<file path="src/rtl/dpa_mask_feeder_if.sv">
// Operand/share handshake bundle for the DPA masking front end.
// The slave side is the feeder; the master side is the producer/consumer around it.
interface dpa_mask_feeder_if #(
  parameter int unsigned NUMBER_OF_SHARES = 3,
  parameter int unsigned WIDTH            = 8
);
  localparam int unsigned R    = NUMBER_OF_SHARES * (NUMBER_OF_SHARES - 1) / 2;
  localparam int unsigned SH_W = NUMBER_OF_SHARES * WIDTH;
  localparam int unsigned RO_W = WIDTH * R;

  logic              in_valid;
  logic              in_ready;
  logic [WIDTH-1:0]  a;
  logic [WIDTH-1:0]  b;
  logic              out_valid;
  logic              out_ready;
  logic [SH_W-1:0]   x_sh;
  logic [SH_W-1:0]   y_sh;
  logic [RO_W-1:0]   r_out;

  modport master (
    output in_valid, a, b, out_ready,
    input  in_ready, out_valid, x_sh, y_sh, r_out
  );

  modport slave (
    input  in_valid, a, b, out_ready,
    output in_ready, out_valid, x_sh, y_sh, r_out
  );
endinterface

</file>
<file path="src/rtl/dpa_mask_feeder.sv">
// Splits operands a/b into Boolean shares and supplies fresh multiplier randomness,
// drawing every operation from a freshly filled LFSR pool.
module dpa_mask_feeder #(
  parameter int unsigned NUMBER_OF_SHARES = 3,
  parameter int unsigned WIDTH            = 8
) (
  input  logic               clock,
  input  logic               reset,
  input  logic [63:0]        seed,
  input  logic               seed_load,
  output logic               busy,
  dpa_mask_feeder_if.slave   bus
);
  localparam int unsigned N         = NUMBER_OF_SHARES;
  localparam int unsigned W         = WIDTH;
  localparam int unsigned R         = N * (N - 1) / 2;
  localparam int unsigned RAND_BITS = 2 * (N - 1) * W + W * R;
  localparam int unsigned F         = (RAND_BITS + 15) / 16;
  localparam int unsigned CNT_W     = (F > 1) ? $clog2(F) : 1;
  localparam int unsigned SH_W      = N * W;
  localparam int unsigned RO_W      = W * R;
  localparam logic [63:0] LFSR_RST  = 64'hACE1_0000_0000_0001;

  typedef enum logic [1:0] {S_FILL, S_READY, S_OUT} state_e;

  state_e                 state_q, state_d;
  logic [CNT_W-1:0]       cnt_q, cnt_d;
  logic [63:0]            lfsr_q, lfsr_d;
  logic [RAND_BITS-1:0]   pool_q, pool_d;
  logic [SH_W-1:0]        x_q, x_d;
  logic [SH_W-1:0]        y_q, y_d;
  logic [RO_W-1:0]        r_q, r_d;
  logic                   in_ready_q, in_ready_d;
  logic                   out_valid_q, out_valid_d;
  logic                   busy_q, busy_d;

  logic [63:0]            lfsr_step;
  logic [RAND_BITS-1:0]   fill_mask;
  logic [RAND_BITS-1:0]   fill_data;
  logic [SH_W-1:0]        x_new, y_new;
  logic [RO_W-1:0]        r_new;
  logic [W-1:0]           x_acc, y_acc;

  // Sixteen LFSR steps per fill cycle; the low 16 bits are the fresh word.
  always_comb begin
    lfsr_step = lfsr_q;
    for (int i = 0; i < 16; i++) begin
      lfsr_step = {lfsr_step[62:0],
                   lfsr_step[63] ^ lfsr_step[62] ^ lfsr_step[60] ^ lfsr_step[59]};
    end
    fill_mask = RAND_BITS'(16'hFFFF) << {cnt_q, 4'b0000};
    fill_data = RAND_BITS'(lfsr_step[15:0]) << {cnt_q, 4'b0000};
  end

  // Share mapping from the completed pool; share 0 absorbs the plaintext.
  always_comb begin
    x_new = '0;
    y_new = '0;
    x_acc = '0;
    y_acc = '0;
    for (int unsigned s = 1; s < N; s++) begin
      x_new[s*W +: W] = pool_q[(s-1)*W +: W];
      y_new[s*W +: W] = pool_q[(N-1+s-1)*W +: W];
      x_acc = x_acc ^ pool_q[(s-1)*W +: W];
      y_acc = y_acc ^ pool_q[(N-1+s-1)*W +: W];
    end
    x_new[W-1:0] = bus.a ^ x_acc;
    y_new[W-1:0] = bus.b ^ y_acc;
    r_new = pool_q[2*(N-1)*W +: RO_W];
  end

  // Next-state and registered-output logic; seed_load overrides the handshakes.
  always_comb begin
    state_d = state_q;
    cnt_d   = cnt_q;
    lfsr_d  = lfsr_q;
    pool_d  = pool_q;
    x_d     = x_q;
    y_d     = y_q;
    r_d     = r_q;
    if (seed_load) begin
      lfsr_d  = (seed == 64'h0) ? 64'h1 : seed;
      state_d = S_FILL;
      cnt_d   = '0;
    end else begin
      unique case (state_q)
        S_FILL: begin
          lfsr_d = lfsr_step;
          pool_d = (pool_q & ~fill_mask) | fill_data;
          if (cnt_q == CNT_W'(F - 1)) begin
            state_d = S_READY;
            cnt_d   = '0;
          end else begin
            cnt_d = cnt_q + CNT_W'(1);
          end
        end
        S_READY: begin
          if (bus.in_valid) begin
            x_d     = x_new;
            y_d     = y_new;
            r_d     = r_new;
            state_d = S_OUT;
          end
        end
        S_OUT: begin
          if (bus.out_ready) begin
            state_d = S_FILL;
            cnt_d   = '0;
          end
        end
        default: begin
          state_d = S_FILL;
          cnt_d   = '0;
        end
      endcase
    end
    in_ready_d  = (state_d == S_READY);
    out_valid_d = (state_d == S_OUT);
    busy_d      = (state_d == S_FILL);
  end

  always_ff @(posedge clock) begin
    if (reset) begin
      state_q     <= S_FILL;
      cnt_q       <= '0;
      lfsr_q      <= LFSR_RST;
      pool_q      <= '0;
      x_q         <= '0;
      y_q         <= '0;
      r_q         <= '0;
      in_ready_q  <= 1'b0;
      out_valid_q <= 1'b0;
      busy_q      <= 1'b1;
    end else begin
      state_q     <= state_d;
      cnt_q       <= cnt_d;
      lfsr_q      <= lfsr_d;
      pool_q      <= pool_d;
      x_q         <= x_d;
      y_q         <= y_d;
      r_q         <= r_d;
      in_ready_q  <= in_ready_d;
      out_valid_q <= out_valid_d;
      busy_q      <= busy_d;
    end
  end

  assign bus.in_ready  = in_ready_q;
  assign bus.out_valid = out_valid_q;
  assign bus.x_sh      = x_q;
  assign bus.y_sh      = y_q;
  assign bus.r_out     = r_q;
  assign busy          = busy_q;

endmodule

</file>
<file path="src/flat_wrapper.sv">
// flat-port wrapper written by rule: the top's interface ports become plain ports
module dpa_mask_feeder_flat 
#(
  parameter int unsigned NUMBER_OF_SHARES = 3,
  parameter int unsigned WIDTH            = 8
)
  (clock, reset, seed, seed_load, busy, bus_in_valid, bus_a, bus_b, bus_out_ready, bus_in_ready, bus_out_valid, bus_x_sh, bus_y_sh, bus_r_out);
  dpa_mask_feeder_if #(.NUMBER_OF_SHARES(NUMBER_OF_SHARES), .WIDTH(WIDTH)) bus_i ();
  input  logic clock;
  input  logic reset;
  input  logic [63:0] seed;
  input  logic seed_load;
  output logic busy;
  input wire logic [$bits(bus_i.in_valid)-1:0] bus_in_valid;
  input wire logic [$bits(bus_i.a)-1:0] bus_a;
  input wire logic [$bits(bus_i.b)-1:0] bus_b;
  input wire logic [$bits(bus_i.out_ready)-1:0] bus_out_ready;
  output wire logic [$bits(bus_i.in_ready)-1:0] bus_in_ready;
  output wire logic [$bits(bus_i.out_valid)-1:0] bus_out_valid;
  output wire logic [$bits(bus_i.x_sh)-1:0] bus_x_sh;
  output wire logic [$bits(bus_i.y_sh)-1:0] bus_y_sh;
  output wire logic [$bits(bus_i.r_out)-1:0] bus_r_out;
  assign bus_i.in_valid = bus_in_valid;
  assign bus_i.a = bus_a;
  assign bus_i.b = bus_b;
  assign bus_i.out_ready = bus_out_ready;
  assign bus_in_ready = bus_i.in_ready;
  assign bus_out_valid = bus_i.out_valid;
  assign bus_x_sh = bus_i.x_sh;
  assign bus_y_sh = bus_i.y_sh;
  assign bus_r_out = bus_i.r_out;
  dpa_mask_feeder #(.NUMBER_OF_SHARES(NUMBER_OF_SHARES), .WIDTH(WIDTH)) u_core (.clock(clock), .reset(reset), .seed(seed), .seed_load(seed_load), .busy(busy), .bus(bus_i));
endmodule
</file>
<file path="config.mk">
export PLATFORM = ihp-sg13g2
export DESIGN_NAME = dpa_mask_feeder_flat
export DESIGN_NICKNAME = d
export VERILOG_FILES = /design/src/rtl/dpa_mask_feeder_if.sv /design/src/rtl/dpa_mask_feeder.sv /design/src/flat_wrapper.sv
export SDC_FILE = /design/constraint.sdc
export NUM_CORES = 1
export LEC_CHECK = 0
export BUFFER_PORTS_ARGS = -buffer_cell sg13g2_buf_2
export CAP_MARGIN = 15
export CORE_MARGIN = 22
export CORE_UTILIZATION = 55
export DETAILED_ROUTE_END_ITERATION = 10
export PLACE_DENSITY_LB_ADDON = 0.1
export SLEW_MARGIN = 10
export SYNTH_ARGS = -nofsm -noshare
export SYNTH_HDL_FRONTEND = slang
export SYNTH_SLANG_ARGS = --single-unit
</file>
<file path="constraint.sdc">
create_clock -name clock -period 1.2 [get_ports clock]
set_input_delay 0.24 -clock clock [delete_from_list [all_inputs] [get_ports clock]]
set_output_delay 0.24 -clock clock [all_outputs]
set_load 0.01 [all_outputs]
</file>
==> results of run 1 <==
==> state kept, by name (all words and copies together) (netlist names) <==
name                  flops
u_core.cnt_q              2
u_core.pool_q            56
u_core.bus.x_sh          24
u_core.bus.r_out         24
u_core.bus.y_sh          24
u_core.bus.out_valid      1
u_core.busy               1
u_core.state_q            1
u_core.lfsr_q            64
==> kinds of logic after synthesis <==
logic type | synth area share
and+or+nand+nor | 0.2280
DFF | 0.5434
buffers and inverters | 0.04158
AOI/OAI and AO/OA | 0.07978
muxes | 0.05210
other | 0.0004086
xor gates and xnor gates | 0.05476
==> power by group through the flow <==
| stage | Combinational (µW) | Clock, µW | Sequential [µW] |
|---|---|---|---|
| 2_1_floorplan | 729 | 0 | 9330 |
| 3_3_place_gp | 1290 | 0 | 9410 |
| 3_5_place_dp | 1300 | 0 | 9410 |
| 4_1_cts | 1310 | 6000 | 9330 |
| 5_1_grt | 1480 | 6250 | 9350 |
| 6_report | 1340 | 5950 | 9330 |
==> worst reg2reg max path, delay by kind of cell (launching register included) <==
family                 cells  stage delay (ns)
AND/OR/NAND/NOR            3             0.31
buffers and inverters      3             0.37
AO/OA/AOI/OAI              1             0.09
flip-flops                 1             0.22
==> layer usage <==
layer,GRT usage,share of wire,up-vias
Metal1,-,-,4424
Metal2,0.2512,0.52,3584
Metal3,0.1645,0.45,160
Metal4,0.001749,0.026,2
Metal5,0,0.000026,-
==> final cells by class <==
class / instances / area [µm²]
sequential: 197 / 9653
multi-input combinational: 761 / 7372
tie: 197 / 1430
clock buffer: 49 / 1504
inverter: 2 / 10.89
clock inverter: 5 / 27.22
fill: 1491 / 8627
timing repair buffer: 333 / 3270
==> final timing paths <==
path | startpoint | endpoint | slack, ns
min reg2reg | u_core.bus.x_sh[2] | u_core.bus.x_sh[2] | 0.29
min | seed[15] | u_core.lfsr_q[15] | 0.04
max reg2reg | u_core.bus.out_valid | u_core.bus.r_out[6] | 0.08
max | u_core.bus.out_valid | u_core.bus.r_out[6] | 0.08
==> timing repair <==
action / in CTS / in global routing
gates resized for setup: 0 / 3
endpoints found under the hold margin: 0 / 0
setup endpoints to repair: 0 / 64
setup buffers: 0 / 6
==> cell usage in the layout (no fill, tap or decap), types with 18 or more instances in the layout <==
master      n
mux2_1     51
and2_1     18
xnor2_1    55
buf_8      59
nand3b_1   18
tiehi     197
o21ai_1    27
buf_1      95
nand2b_1   22
nor2_1    104
buf_2     204
dfrbpq_1  196
nor3_1     49
nand2_1   225
a21oi_1   128
==> through the flow <==
stage / hold slack, ns / std cells / cell area, µm² / total power [µW] / TNS, ns
finish: 0.04126 / 1544 / 23270 / 16620 / 0
global route: 0.01936 / 1544 / 23270 / 17080 / -0.0006897
CTS: 0.01716 / 1538 / 23210 / 16650 / 0
detailed placement: 0.2847 / 1484 / 21680 / 10710 / -0.2050
global placement: 0.2805 / 1483 / 21670 / 10700 / -0.04537
floorplan: 0.2741 / 1235 / 19180 / 10060 / 0
==> flow_summary.yaml, run 1 <==
critical_path:
  critPathKind: "register to register"
  crit_family: "buffers and inverters"
  cp_max_fo: 8
  cp.arrival_ns: 1.36
  slowest_stage: "dfrbpq_1"
  path_cells: "nand3b_1 -> nand2b_1 -> buf_4 -> buf_4 -> buf_2 -> nand2_1 -> a21oi_1"
  cp_common_cell: "buf_4"
  crit_cells: 7
  cpPeakStageDelay_ns: 0.22
  end_kind: "register"
  required_ns: 1.44
  reg2reg_depth: 7
  crit_path_start_kind: "register"
  critical_path_buf_inv_count: 3
synth:
  synth-seq-area-share: 0.5434
  synth_seq_cells: 197
  syn_area_per_cell_um2: 17.09
  synth_top_area_cell: "dfrbpq_1"
  synth_top_area_frac: 0.5434
  yosysMostFrequentCell: "nand2_1"
  syn_inst: 1039
  syn-cell-area_um2: 17760
  ys_warn_count: 1
  synth.distinct_cells: 29
  synthTopCellsByCount: "nand2_1 (225), dfrbpq_1 (197), a21oi_1 (128), nor2_1 (106), xnor2_1 (55)"
  synth_flop_cell: "dfrbpq_1"
  synth_area_leaders: "dfrbpq_1 (54%), nand2_1 (9.2%), a21oi_1 (6.5%)"
placement:
  place_ws_ns: -0.03524
  dp_hpwl_mm: 30.63
  gp_congestion: 0.5661
  portBuffers: 159
routing:
  drtPass1Iterations: 4
  route.metal4.wl_mm: 1.003
  wl_metal2_mm: 20.16
  via_count: 8170
  metal3_length_mm: 17.26
  drc: 0
  detail-route-antenna-nets: 0
  viasPerCell: 5.291
  wl_mm: 38.43
  wire_per_inst_um: 24.89
  drt_iter0_markers: 393
sta:
  report.final.slew_viol_count: 0
  finalWorstSetupSlack_ns: 0.08250
  fin_crit_ns: 1.117
  finalSetupViolations: 0
  fmax_mhz: 894.9
  drv_fanout: 1
  finClkSkew_ns: 0.005908
  hold_viol_final: 0
  finalCritPeriodShare: 0.9312
  slew_headroom: 0.8859
  tightest_slew_ns: 0.2861
global_routing:
  grt_overflow: 0
  grt_usage: 0.1019
  grt_pass1_wl_mm: 58.98
  antenna_found_initial: 0
  grt_pass1_vias: 8633
  grt_max_degree: 17
clock_network:
  clockBufferDepth: 3
  cts_hold_buffers: 0
  htreeDepth: 5
  root_buffer: "buf_8"
  numCtsBuffers: 49
  insertion_delay_ns: 0.38
  clkSlewWorstSetupHoldPaths_ns: 0.03
  cts.sinks: 197
  tritoncts: "built"
final_layout:
  syn_to_final_growth_pct: 30.99
  antennaDiodeCount: 0
  final_util: 0.7295
  nets: 1626
  drive_above_1_share: 0.2034
floorplan:
  die_area_um2: 50040
  tapCellCount: 0
  die_h_um: 223.7
  rows: 47
  start_util: 0.5569
  core_area_um2: 31890
  io_pins: 160
  die_w_um: 223.7
pwr:
  intPower_uw: 13740
  swShare: 0.1733
  peakVddDrop_mv: 16.69
  p_per_area_nw_per_um2: 714.5
  seqPwrFrac: 0.561
  p_clk_frac: 0.358
  p_sw_uw: 2881
  leakagePower_uw: 0.6823
  pwr-share-comb: 0.081
run_status:
  violations: "fanout limit"
  status: "finished with violations"
worst_hold_path:
  worst_hold_path_type: "input pin to register"
  holdPathStages: 3
run:
  drv_cap: 0
Power figures use the tool's default switching activity.
==> run 2, diff against run 1 <==
==> constraint.sdc (replaced) <==
create_clock -name clock -period 1.2 [get_ports clock]
set_input_delay 0.3 -clock clock [delete_from_list [all_inputs] [get_ports clock]]
set_output_delay 0.3 -clock clock [all_outputs]
set_load 0.01 [all_outputs]
==> flow_summary.yaml, run 2 (synthesized netlist as in run 1, its figures left out) <==
critical_path:
  path_cells: "or2_2 -> nor4_2 -> buf_8 -> buf_1 -> nor2_2 -> nor3_2"
  end_kind: "register"
  cp_max_fo: 8
  crit_path_start_kind: "register"
  cp.arrival_ns: 1.41
  critical_path_buf_inv_count: 2
  r2r-end: "u_core.pool_q[45]"
  rrSetupSlack_ns: 0.03
  required_ns: 1.45
  slowest_stage: "dfrbpq_1"
  crit_family: "simple AND/OR/NAND/NOR gates"
  r2r_start: "u_core.state_q[0]"
  reg2reg_depth: 6
  cpPeakStageDelay_ns: 0.23
  critPathKind: "register to register"
clock_network:
  insertion_delay_ns: 0.39
  clockBufferDepth: 3
  tritoncts: "built"
  cts_hold_buffers: 0
  htreeDepth: 5
  root_buffer: "buf_8"
  cts.sinks: 197
  numCtsBuffers: 49
  clkSlewWorstSetupHoldPaths_ns: 0.03
routing:
  via_count: 8412
  drc: 0
  wire_per_inst_um: 25.39
  viasPerCell: 5.355
  drtPass1Iterations: 5
  drt_iter0_markers: 439
  detail-route-antenna-nets: 0
  wl_mm: 39.89
pwr:
  peakVddDrop_mv: 15.36
  leakagePower_uw: 0.6626
  p_per_area_nw_per_um2: 706.1
global_routing:
  grt_util_metal2: 0.2652
  grt_usage: 0.1054
  grtUsagemetal3: 0.1659
  grt_overflow: 0
  grt_max_degree: 17
  antenna_found_initial: 0
  grt_pass1_vias: 8861
  grt_pass1_wl_mm: 61.02
  metal4_usage: 0.001574
  grt.busiest_layer: "Metal2"
placement:
  gp_congestion: 0.5671
  portBuffers: 159
  dp_hpwl_mm: 31.43
final_layout:
  nets: 1653
  syn_to_final_growth_pct: 32.99
  fill_cells: 1489
  mostFrequentLayoutCells: "nand2_1 (225), buf_2 (200), dfrbpq_1 (197), tiehi (197), a21oi_1 (128)"
  top_register: "u_core.lfsr_q"
  antennaDiodeCount: 0
  drive_above_1_share: 0.2062
  seqCellArea_um2: 9651
  largest_reg_flops: 64
  final_common_cell: "nand2_1"
  final_util: 0.7406
  reg_top3: "u_core.lfsr_q x64, u_core.pool_q x56"
  multi_input_area_um2: 7381
sta:
  tightest_slew_ns: 0.2545
  fmax_mhz: 857.0
  setup_tns_ns: 0
  finalSetupViolations: 0
  slew_headroom: 0.8985
  fin_crit_ns: 1.167
  finClkSkew_ns: 0.02539
  finalCritPeriodShare: 0.9724
  drv_fanout: 1
  hold_viol_final: 0
  report.final.slew_viol_count: 0
worst_hold_path:
  hp-start: "seed[50]"
  holdPathStages: 3
  worst_hold_path_type: "input pin to register"
  min_to: "u_core.lfsr_q[50]"
run_status:
  status: "finished with violations"
  violations: "fanout limit"
run:
  drv_cap: 0
floorplan:
  rows: 47
  io_pins: 160
  die_area_um2: 50040
  start_util: 0.5569
  core_area_um2: 31890
  tapCellCount: 0
  die_h_um: 223.7
  die_w_um: 223.7
[run 2: changes by cell type in the layout (fill, tap and decap cells not counted)]
cell      delta
nor3_1       -1
nor3_2       +1
buf_1       +18
or2_2        +1
buf_4        +6
or2_1        -1
dfrbpq_2     -1
buf_8        +7
buf_2        -4
dfrbpq_1     +1
[run 2: tightest hold or removal path: stages]
cell and delay, ns:
buf_2 0.06, nand2_1 0.04, a21oi_1 0.05
[run 2: per-stage QoR]
step	hold WS [ns]	total power, µW	instances	setup WS, ns	cell area [µm²]
after CTS	0.07618	16690	1562	0.01580	23520
after global placement	0.2819	10730	1507	-0.1509	21960
after global routing	0.04051	17130	1571	-0.01219	23620
final	0.1006	16680	1571	0.03316	23620
after floorplan	0.2741	10060	1235	0.06084	19180
after detailed placement	0.2842	10740	1507	-0.1893	21960
[run 2: area by class of cell]
class | instances | area share
Clock buffer | 49 | 0.06368
Clock inverter | 5 | 0.001152
Inverter | 2 | 0.0004609
Multi-Input combinational cell | 761 | 0.3125
Sequential cell | 197 | 0.4086
Tie cell | 197 | 0.06053
Timing Repair Buffer | 360 | 0.1531
[run 2: power breakdown]
part           switching [µW]  internal, µW
sequential                154          9180
combinational             757           624
clock                    2000          3970
total                    2910         13800
[run 2: per-layer routing]
metal | vias up | wire (µm)
Metal1 | 4479 | -
Metal2 | 3815 | 21610
Metal3 | 118 | 17530
Metal4 | 0 | 750
Metal5 | - | 0
[run 2: how the worst max path moves through the flow]
stage | from | cells past startpoint | slack [ns] | endpoint
global placement | seed[29] | 6 | -0.15 | u_core.lfsr_q[0]
global route | u_core.lfsr_q[56] | 5 | -0.01 | u_core.lfsr_q[8]
floorplan | seed_load | 7 | 0.06 | u_core.pool_q[10]
CTS | u_core.state_q[0] | 6 | 0.02 | u_core.lfsr_q[37]
finish | u_core.state_q[0] | 6 | 0.03 | u_core.pool_q[45]
detailed placement | seed[29] | 6 | -0.19 | u_core.lfsr_q[0]
[run 2: timing repair]
item / 4_1_cts / 5_1_grt
setup endpoints to repair: 13 / 66
pin swaps: 1 / 5
setup buffers: 1 / 9
resized for setup: 1 / 10
==> run 3, diff against run 2 <==
--- a/config.mk
+++ b/config.mk
@@ -5,8 +5,10 @@
 export SDC_FILE = /design/constraint.sdc
 export NUM_CORES = 1
 export LEC_CHECK = 0
+export ABC_AREA = 1
 export BUFFER_PORTS_ARGS = -buffer_cell sg13g2_buf_2
 export CAP_MARGIN = 15
+export CORE_ASPECT_RATIO = 1.75
 export CORE_MARGIN = 22
 export CORE_UTILIZATION = 55
 export DETAILED_ROUTE_END_ITERATION = 10
==> flow_summary.yaml, run 3 <==
synth:
  synth_flop_cell: "dfrbpq_1"
  syn_inst: 953
  synth_top_area_frac: 0.5868
  synthTopCellsByCount: "dfrbpq_1 (197), a21oi_1 (194), o21ai_1 (130), nand2_1 (86), inv_1 (72)"
  synth-seq-area-share: 0.5868
  synth_top_area_cell: "dfrbpq_1"
  syn-cell-area_um2: 16450
  synth_area_leaders: "dfrbpq_1 (59%), a21oi_1 (11%), o21ai_1 (7.2%)"
  ys_warn_count: 1
  synth.distinct_cells: 23
  syn_area_per_cell_um2: 17.26
  synth_seq_cells: 197
  yosysMostFrequentCell: "dfrbpq_1"
clock_network:
  clkSlewWorstSetupHoldPaths_ns: 0.03
  htreeDepth: 5
  cts.sinks: 197
  tritoncts: "built"
  cts_hold_buffers: 0
  clockBufferDepth: 3
  root_buffer: "buf_8"
  cts_setup_buffers: 0
  insertion_delay_ns: 0.37
  postCtsResizedCells: 0
  numCtsBuffers: 49
placement:
  place_ws_ns: -0.05397
  portBuffers: 159
  dp_hpwl_mm: 30.51
  dp.cells: 1393
  gp_congestion: 0.5464
routing:
  via_count: 8038
  detail-route-antenna-nets: 0
  route.metal4.wl_mm: 1.901
  wire_per_inst_um: 26.04
  highest_layer: "Metal5"
  wl_mm: 37.69
  wl_metal2_mm: 21.21
  drc: 0
  metal3_length_mm: 14.57
  viasPerCell: 5.555
  drtPass1Iterations: 4
  drt_iter0_markers: 453
critical_path:
  path_cells: "nor2_2 -> nand2_2 -> buf_1 -> nor3_2 -> buf_8 -> buf_2 -> o21ai_1 -> a21oi_1"
  critical_path_buf_inv_count: 3
  required_ns: 1.44
  rrSetupSlack_ns: 0.09
  critPathKind: "register to register"
  cpPeakStageDelay_ns: 0.22
  cp_max_fo: 8
  reg2reg_depth: 8
  r2r_start: "u_core.bus.out_valid"
  slowest_stage: "dfrbpq_1"
  crit_path_start_kind: "register"
  cp.arrival_ns: 1.35
  crit_cells: 8
  end_kind: "register"
  crit_family: "buffers and inverters"
  r2r-end: "u_core.pool_q[36]"
final_layout:
  mostFrequentLayoutCells: "tiehi (197), dfrbpq_1 (196), a21oi_1 (194), buf_2 (193), o21ai_1 (130)"
  largest_reg_flops: 64
  nets: 1529
  top_register: "u_core.lfsr_q"
  final_util: 0.7417
  reg_top3: "u_core.lfsr_q x64, u_core.pool_q x56"
  stdcell_count: 1447
  syn_to_final_growth_pct: 33.52
  drive_above_1_share: 0.2004
  fill_cells: 1327
  final_common_cell: "tiehi"
  antennaDiodeCount: 0
floorplan:
  tapCellCount: 0
  start_util: 0.5555
  core_area_um2: 29610
  die_area_um2: 47660
  die_w_um: 174.7
  die_h_um: 272.8
  rows: 60
  io_pins: 160
run_status:
  status: "finished with violations"
  violations: "fanout limit"
sta:
  fin_crit_ns: 1.106
  finalSetupViolations: 0
  report.final.slew_viol_count: 0
  rsz0062_at_grt: "no"
  drv_fanout: 1
  tightest_slew_ns: 0.2951
  slew_headroom: 0.8823
  finalCritPeriodShare: 0.9220
  hold_viol_final: 0
  finClkSkew_ns: 0.008540
  finalWorstSetupSlack_ns: 0.09355
  fmax_mhz: 903.8
  fin_hold_ws_ns: 0.1289
  setup_tns_ns: 0
global_routing:
  grt_pass1_wl_mm: 56.76
  grt_max_degree: 17
  grt_overflow: 0
  antenna_found_initial: 0
  grt_usage: 0.1071
  grt_pass1_vias: 8141
worst_hold_path:
  holdPathStages: 2
  hp-start: "reset"
  worst_hold_path_type: "input pin to register"
  min_to: "u_core.lfsr_q[62]"
pwr:
  pwr-share-comb: 0.073
  p_clk_frac: 0.363
  leakagePower_uw: 0.6249
  intPower_uw: 13620
  p_per_area_nw_per_um2: 752.0
  swShare: 0.1751
  peakVddDrop_mv: 21.18
  seqPwrFrac: 0.564
  p_sw_uw: 2892
run:
  drv_cap: 0
run 3: changes by cell type after synthesis, moves of 10 or more:
cell / change
and2_1: -18
nor4_1: -15
mux2_1: -51
a22oi_1: +60
nor2_1: -52
inv_1: +70
nor3_1: -49
nand2b_1: -15
nand2_1: -139
nor3_2: -10
o21ai_1: +103
nand3b_1: -18
a21oi_1: +66
run 3: worst max-delay path by stage:
stage / startpoint / to
6_report: u_core.bus.out_valid / u_core.pool_q[36]
5_1_grt: u_core.lfsr_q[55] / u_core.pool_q[40]
4_1_cts: u_core.state_q[0] / u_core.bus.r_out[21]
3_5_place_dp: seed_load / u_core.lfsr_q[28]
3_3_place_gp: seed_load / u_core.pool_q[22]
2_1_floorplan: seed_load / u_core.pool_q[35]
run 3: cell type report:
type	count	area, µm²	share of cell area
timing repair buffer	314	3152	0.1435
sequential	197	9653	0.4395
multi-input combinational	610	5781	0.2632
tie	197	1430	0.06510
clock buffer	49	1504	0.06848
inverter	75	417.3	0.01900
clock inverter	5	27.22	0.001239
run 3: power groups by stage:
stage | Combinational, µW | Clock [µW] | Sequential, µW
final | 1210 | 5990 | 9320
after global routing | 1340 | 6300 | 9330
after CTS | 1200 | 6020 | 9320
after detailed placement | 1190 | 0 | 9400
after global placement | 1170 | 0 | 9390
after floorplan | 652 | 0 | 9330
run 3: stage by stage:
step | cell area, µm² | power, µW
finish | 21960 | 16520
global route | 21960 | 16960
floorplan | 17870 | 9986
global placement | 20400 | 10560
CTS | 21950 | 16540
detailed placement | 20420 | 10590
run 3: kinds of logic after synthesis:
kind of cell,count (synthesis),synth area share
simple gates,158,0.07259
other cells,1,0.0004413
xor+xnor,67,0.05913
buf+inv,145,0.06211
flops,197,0.5868
compound gates,385,0.2190
run 3: metal layers:
layer,up-vias,global-route usage
Metal5,-,0
Metal4,2,0.006961
Metal3,187,0.1439
Metal2,3647,0.2986
Metal1,4202,-
